### src/rtl/int_ctrl.sv
// Fixed-priority interrupt controller for the PicoBlaze port bus: mask/pending/ID
// registers, one interrupt/interrupt_ack handshake, and an EOI-driven source ack.
module int_ctrl #(
  parameter int         N_SRC     = 4,
  parameter logic [7:0] ADDR_MASK = 8'h10,
  parameter logic [7:0] ADDR_PEND = 8'h11,
  parameter logic [7:0] ADDR_ID   = 8'h12
) (
  input  logic             clk,
  input  logic             rst,
  input  logic [7:0]       address,
  input  logic [7:0]       value_in,
  input  logic             wen,
  input  logic             ren,
  output logic [7:0]       port_out,
  input  logic [N_SRC-1:0] irq_in,
  output logic [N_SRC-1:0] irq_ack,
  output logic             interrupt,
  input  logic             interrupt_ack,
  output logic [1:0]       dbg_state
);

  // Handshake: interrupt rises when a source is committed and stays high until the
  // CPU pulses interrupt_ack; an EOI write then pulses irq_ack for that source once.
  typedef enum logic [1:0] {S_IDLE, S_REQ, S_SVC, S_HOLD} state_t;

  state_t           state_q, state_d;
  logic [N_SRC-1:0] mask_q, mask_d;
  logic [N_SRC-1:0] pend_q, pend_d;
  logic [N_SRC-1:0] irq_ack_q, irq_ack_d;
  logic [2:0]       cur_id_q, cur_id_d;
  logic [1:0]       hold_cnt_q, hold_cnt_d;
  logic             interrupt_q, interrupt_d;
  logic [7:0]       port_out_q, port_out_d;

  logic [N_SRC-1:0] act;
  logic [2:0]       first_id;
  logic [N_SRC-1:0] ack_vec;
  logic [7:0]       mask_rd, pend_rd;
  logic             eoi;
  logic             unused_value;

  assign act          = pend_q & mask_q;
  assign eoi          = wen && (address == ADDR_ID);
  assign unused_value = ^value_in;

  // Descending scan so the lowest set index wins.
  always_comb begin
    first_id = 3'd0;
    for (int i = N_SRC - 1; i >= 0; i--) begin
      if (act[i]) first_id = i[2:0];
    end
  end

  always_comb begin
    ack_vec = '0;
    for (int i = 0; i < N_SRC; i++) begin
      if (cur_id_q == i[2:0]) ack_vec[i] = 1'b1;
    end
  end

  always_comb begin
    mask_rd = '0;
    pend_rd = '0;
    mask_rd[N_SRC-1:0] = mask_q;
    pend_rd[N_SRC-1:0] = pend_q;
  end

  always_comb begin
    state_d     = state_q;
    mask_d      = mask_q;
    pend_d      = irq_in;
    irq_ack_d   = '0;
    cur_id_d    = cur_id_q;
    hold_cnt_d  = hold_cnt_q;
    interrupt_d = interrupt_q;
    port_out_d  = port_out_q;

    if (wen && (address == ADDR_MASK)) mask_d = value_in[N_SRC-1:0];

    case (state_q)
      S_IDLE: begin
        if (|act) begin
          cur_id_d    = first_id;
          interrupt_d = 1'b1;
          state_d     = S_REQ;
        end
      end
      S_REQ: begin
        if (interrupt_ack) begin
          interrupt_d = 1'b0;
          state_d     = S_SVC;
        end
      end
      S_SVC: begin
        if (eoi && !interrupt_ack) begin
          irq_ack_d  = ack_vec;
          hold_cnt_d = 2'd0;
          state_d    = S_HOLD;
        end
      end
      S_HOLD: begin
        // Let the source drop its line and pend resample before re-arbitrating.
        if (hold_cnt_q == 2'd2) state_d = S_IDLE;
        else hold_cnt_d = hold_cnt_q + 2'd1;
      end
      default: state_d = S_IDLE;
    endcase

    if (ren) begin
      if (address == ADDR_MASK) port_out_d = mask_rd;
      else if (address == ADDR_PEND) port_out_d = pend_rd;
      else if (address == ADDR_ID)
        port_out_d = (state_q == S_SVC) ? {1'b1, 4'b0000, cur_id_q} : 8'h00;
    end
  end

  always_ff @(posedge clk) begin
    if (rst) begin
      state_q     <= S_IDLE;
      mask_q      <= '0;
      pend_q      <= '0;
      irq_ack_q   <= '0;
      cur_id_q    <= 3'd0;
      hold_cnt_q  <= 2'd0;
      interrupt_q <= 1'b0;
      port_out_q  <= 8'h00;
    end else begin
      state_q     <= state_d;
      mask_q      <= mask_d;
      pend_q      <= pend_d;
      irq_ack_q   <= irq_ack_d;
      cur_id_q    <= cur_id_d;
      hold_cnt_q  <= hold_cnt_d;
      interrupt_q <= interrupt_d;
      port_out_q  <= port_out_d;
    end
  end

  assign port_out  = port_out_q;
  assign irq_ack   = irq_ack_q;
  assign interrupt = interrupt_q;
  assign dbg_state = state_q;

endmodule

### config.mk
export PLATFORM = ihp-sg13g2
export DESIGN_NAME = int_ctrl
export DESIGN_NICKNAME = d
export VERILOG_FILES = /design/src/rtl/int_ctrl.sv
export SDC_FILE = /design/constraint.sdc
export NUM_CORES = 1
export LEC_CHECK = 0
export BUFFER_PORTS_ARGS = -buffer_cell sg13g2_buf_2
export CORE_MARGIN = 35
export CORE_UTILIZATION = 52
export DETAILED_ROUTE_END_ITERATION = 6
export PLACE_DENSITY = 0.9
export SLEW_MARGIN = 20
export SYNTH_ARGS = -nofsm -noshare
export SYNTH_HDL_FRONTEND = slang
export SYNTH_SLANG_ARGS = --single-unit
export TNS_END_PERCENT = 10
### constraint.sdc
create_clock -name clk -period 0.9 [get_ports clk]
set_input_delay 0.045 -clock clk [delete_from_list [all_inputs] [get_ports clk]]
set_output_delay 0.045 -clock clk [all_outputs]
set_load 0.02 [all_outputs]
* After elaboration in Yosys (flattened, before gate mapping)
Index checks and enable logic that the tools add are counted.
W data, S select, Z words.
** Operators by class
- Magnitude comparators :: 0
- $mul :: 0
- Equal/unequal tests :: 15
- Bitwise logic cells :: 3
- Mux-type cells :: 23
- Div/mod/pow operators :: 0
- Shift operators :: 0
- Reductions and logical operators :: 16
- Add/subtract/negate cells :: 1
** Operator list (count)
- $mux W8 :: 4
- $eq A8 B5 Y1 const B :: 3
- $mux W2 :: 7
- $ne A2 B2 Y1 const B :: 5
- $mux W3 :: 3
- $pmux W2 S4 :: 1
- $eq A2 B2 Y1 const B :: 3
- $eq A3 B2 Y1 const B :: 2
- $mux W1 :: 6
- $reduce_and A3 Y1 :: 2
- $and A4 B4 Y4 :: 1
- $pmux W2 S2 :: 1
- $reduce_and A2 Y1 :: 2
- $reduce_and A4 Y1 :: 1
- $reduce_bool A2 Y1 :: 2
- $reduce_or A4 Y1 :: 1
- $eq A3 B1 Y1 const B :: 1
- $logic_and A1 B1 Y1 :: 3
- $logic_not A3 Y1 :: 1
- $reduce_bool A3 Y1 :: 1
- $reduce_or A3 Y1 :: 1
- $add A2 B1 Y2 const B :: 1
- $eq A2 B1 Y1 const B :: 1
- $logic_not A2 Y1 :: 1
- other kinds (3) :: 4
** Storage, ports and cells
- Word-level logic and storage cells :: 66
- Memories :: 0
- Bits in writable memories :: 0
- Output and inout bits :: 15
- Memory bits (read-only) :: 0
- Bits in registers :: 28
- Bits in latches :: 0
- Input port bits :: 25

* Depth between registers and ports, before layout
- Depth in word-level cells :: 5
- Depth in mapped cells :: 5
- Gate-level depth less buffers :: 4

* Worst setup path after synthesis
OpenSTA, ideal clock, no wires.
- Kind :: register to register
- From :: register state_q[1] (netlist: dbg_state[1])
- To :: register port_out_q[1] (netlist: port_out[1])
- Period minus slack after synthesis :: 890 ps
- Buffers on the path :: 1
- Cell stages (with the launch flop) :: 6
- Required time :: 762 ps
- Setup slack :: 10 ps
- Library setup time :: 138 ps
- Arrival time :: 752 ps
- Cell sequence :: dfrbpq_1 buf_1 inv_1 nor2_1 nand3_1 a221oi_1
** On the way
- Longest elaborated chain between the ends :: 5
** RTL lines
- start: declaration :: RTL line 27 : state_t state_q, state_d;
- start signal: assignment :: RTL line 129 : state_q <= state_d;
- $eq A2 B2 Y1 :: RTL line 114 : port_out_d = (state_q == S_SVC) ? {1'b1, 4'b0000, cur_id_q} : 8'h00;
- $mux W8 :: RTL line 114
- $mux W8 :: RTL line 113 : else if (address == ADDR_ID)
- $mux W8 :: RTL line 112 : else if (address == ADDR_PEND) port_out_d = pend_rd;
- $mux W8 :: RTL line 111 : if (address == ADDR_MASK) port_out_d = mask_rd;
- end signal: assignment :: RTL line 136 : port_out_q <= port_out_d;
- end: declaration :: RTL line 34 : logic [7:0] port_out_q, port_out_d;
No other way between the ends. The select of a mux whose other input is x is not followed.
A chain may end at the register's enable or synchronous reset.

* Worst setup path in the final report
- From :: input port rst
- To :: register irq_ack_q[2] (netlist: irq_ack[2])
** On the way
- Longest elaborated chain between the ends :: 1
** RTL lines
- start: declaration :: RTL line 10 : input logic rst,
- $reduce_or A3 Y1 (no line)
- end signal: assignment :: RTL line 132 : irq_ack_q <= irq_ack_d;
- end: declaration :: RTL line 30 : logic [N_SRC-1:0] irq_ack_q, irq_ack_d;
No other way between the ends.

==> results.md <==
- Residual DRC: 0
- Total GRT Usage: 0.0415
- Routed via count: 1249
- First-pass GRT wire length: a little over 8000 um
- Antenna Nets Post-Route: 0
- CTS clk-pin slew, worst paths: around 0.070 ns
- Clk root buf: buf_2
- Die height: around 140 um
- H-tree depth: 2
- Synth unique cells: 28
- Yosys top cell area share: 0.509
- Initial Utilization: 0.577
- Power per cell area: roughly 640 nW/um2
- Max clock buf depth: 2
- Synth area leader: dfrbpq_1
- Max stage delay on crit path: approximately 0.36 ns
- HP Class: primary input to register
- Grt ovf: 0
- Metal3 usage: 0.0547
- CP arrival: 0.97 ns
- #FFs+latches synth: 24
- Most frequent cell after synthesis: dfrbpq_1
- Synthesized area: roughly 2300 um2
- RePlAce Congestion: around 0.5
- NumNets Final: 241
- Setup bufs post-CTS: 0
- Total Power: ~1900 uW
- Max-slew violations: 0
- Die W: 137 um
- Critical-path cell list: dlygate4sd3_1, buf_2, buf_1, nor3_1, and4_1
- Post-DP HPWL: ~4600 um
- Relative slew slack: 0.913
- Synth top area cells: dfrbpq_1, mux2_1, nor2b_1, a21oi_1, nor3_1
- Reg2Reg Setup Slack: just under 0.03 ns
- Slowest stage cell, crit path: dlygate4sd3_1
- Skew-Pair Late Insertion Delay: 0.21 ns
- CTS tree: built
- WL/cell: about 26 um
- Area Overhead vs Synth: 29.4%
- Skew final: ~0.0071 ns
- Post-route setup slack: 0.0291 ns
- Primary FF master, synth: dfrbpq_1
- Die area: roughly 19000 um2
- Port Buffers: 32
- Placeable Area: approximately 4000 um2
- Measured slew at the worst slew-check pin: 0.218 ns
- Largest net degree at the start of global routing: 9
- Final hold viol count: 0
- Most used routing layer: Metal2
- CP endpoint kind: register
- Post-Route Setup TNS: 0 ns
- Clk sinks: 24
- Vias in the first global route: 1223
- Cell count after synthesis: ~140
- Row cnt: 16
- # setup viols final: 0
- DP Worst Slack: -0.0316 ns
- Hold Slack: approximately 0.065 ns
- CTS Buf Count: 5
- Antenna violations before repair: 0
- Max-fanout violation count: 0
- Final Critical Period: a little under 0.9 ns
- Detailed router's first-iteration violation count: between 80 and 90
- Unrepaired setup endpoints after global routing: true
- WL final: about 5500 um
- Max VDD drop: roughly 5200 uV
- N_taps: 0
- Most frequent cells after synthesis: dfrbpq_1, nor2b_1, mux2_1
- Share of cells above drive strength 1: 0.215
- Fmax: about 1100 MHz
- Max cap viols: 0
- Routed vias/inst: 5.84
- CP max FO: 7
- Layout Utilization: 0.746
- Global-route Metal4 utilization: 0.00443
- Grt Metal2 use: 0.114
- Final period utilization: 0.968
- Status: finished clean
- Syn avg cell area: ~17 um2
- Lkg Pwr: 0.0804 uW
- Crit start category: primary input
- N_diodes: 0
- IO Count: 40
- Critical path type: primary input to register
- Ys Warns: 1
- Post-synthesis sequential area ratio: 0.509
- Required time of the critical path: 1.00 ns
- Total iterations of the first detailed-routing run: 4
-- path summary, 6_finish.rpt --
kind,startpoint,to,cells after the start
setup / recovery,rst,irq_ack[2]$_SDFF_PP0_,5
hold / removal,ren,port_out[3]$_SDFFE_PP0P_,3
setup reg to reg,dbg_state[0]$_SDFFE_PP0P_,port_out[1]$_SDFFE_PP0P_,4
hold reg to reg,port_out[7]$_SDFFE_PP0P_,port_out[7]$_SDFFE_PP0P_,2
-- registers in the layout, summed over array words and instances, names as in the netlist --
register and count:
mask_q 4, pend_q 4, cur_id_q 2, irq_ack 4, dbg_state 2, port_out 5, hold_cnt_q 2, interrupt 1
-- per-layer routing --
layer	vias to the layer above	share of wire	wire, um
Metal4	0	0.083	458
Metal3	82	0.34	1870
Metal5	-	0	0
Metal1	629	-	-
Metal2	538	0.57	3150
-- metrics by stage --
stage | area (um2) | cells
floorplan | 2490 | 163
global placement | 2850 | 204
detailed placement | 2850 | 204
CTS | 2980 | 214
global route | 2990 | 214
finish | 2990 | 214
-- kinds of logic (layout without fill, tap and decap cells) --
logic type             Yosys count  count (layout)  synth area share
AND/OR/NAND/NOR                 67              67             0.278
flip-flops                      24              24             0.509
AO/OA/AOI/OAI                   22              22            0.0941
buffers and inverters           14              65            0.0424
multiplexers                     9               9            0.0706
other                            2              27           0.00628
-- layout by cell type, fill, tap and decap left out, drive strengths merged --
cell type | Yosys | final
inv | 6 | 6
nand4 | 4 | 4
nand2b | 2 | 2
and3 | 2 | 2
buf | 8 | 54
nor4 | 1 | 1
nand3 | 6 | 6
nor2 | 9 | 9
nor2b | 16 | 16
or4 | 1 | 1
and4 | 4 | 4
or2 | 2 | 2
a221oi | 2 | 2
a21oi | 8 | 8
a22oi | 4 | 4
mux2 | 9 | 9
nor3 | 9 | 9
o21ai | 8 | 8
dlygate4sd3 | 0 | 5
tielo | 1 | 3
and2 | 4 | 4
tiehi | 1 | 24
nand2 | 6 | 6
dfrbpq | 24 | 24
nand3b | 1 | 1
-- what timing repair did --
action	4_1_cts	5_1_grt
pin swaps	1	1
gates resized for setup	2	3
endpoints found under the setup margin	1	3
hold buffers	5	0
endpoints found under the hold margin	6	0
-- final cells by class --
cell class,instances,area (um2)
inverters,6,32.7
clock buffers,5,45.4
fillers,181,1020
flip-flops and latches,24,1180
repair buffers,54,503
tie cells,27,196
multi-input cells,98,1030
-- report_power, final --
| group | switching (uW) | internal (uW) |
|---|---|---|
| sequential | 11.9 | 1450 |
| clock | 209 | 111 |
| combinational | 69.5 | 69.1 |
| total | 291 | 1630 |
-- critical path, delay by kind of cell --
family                 cells  cell delay [ns]
buffers and inverters      3             0.59
and+or+nand+nor            2             0.33
Power figures use the tool's default switching activity.
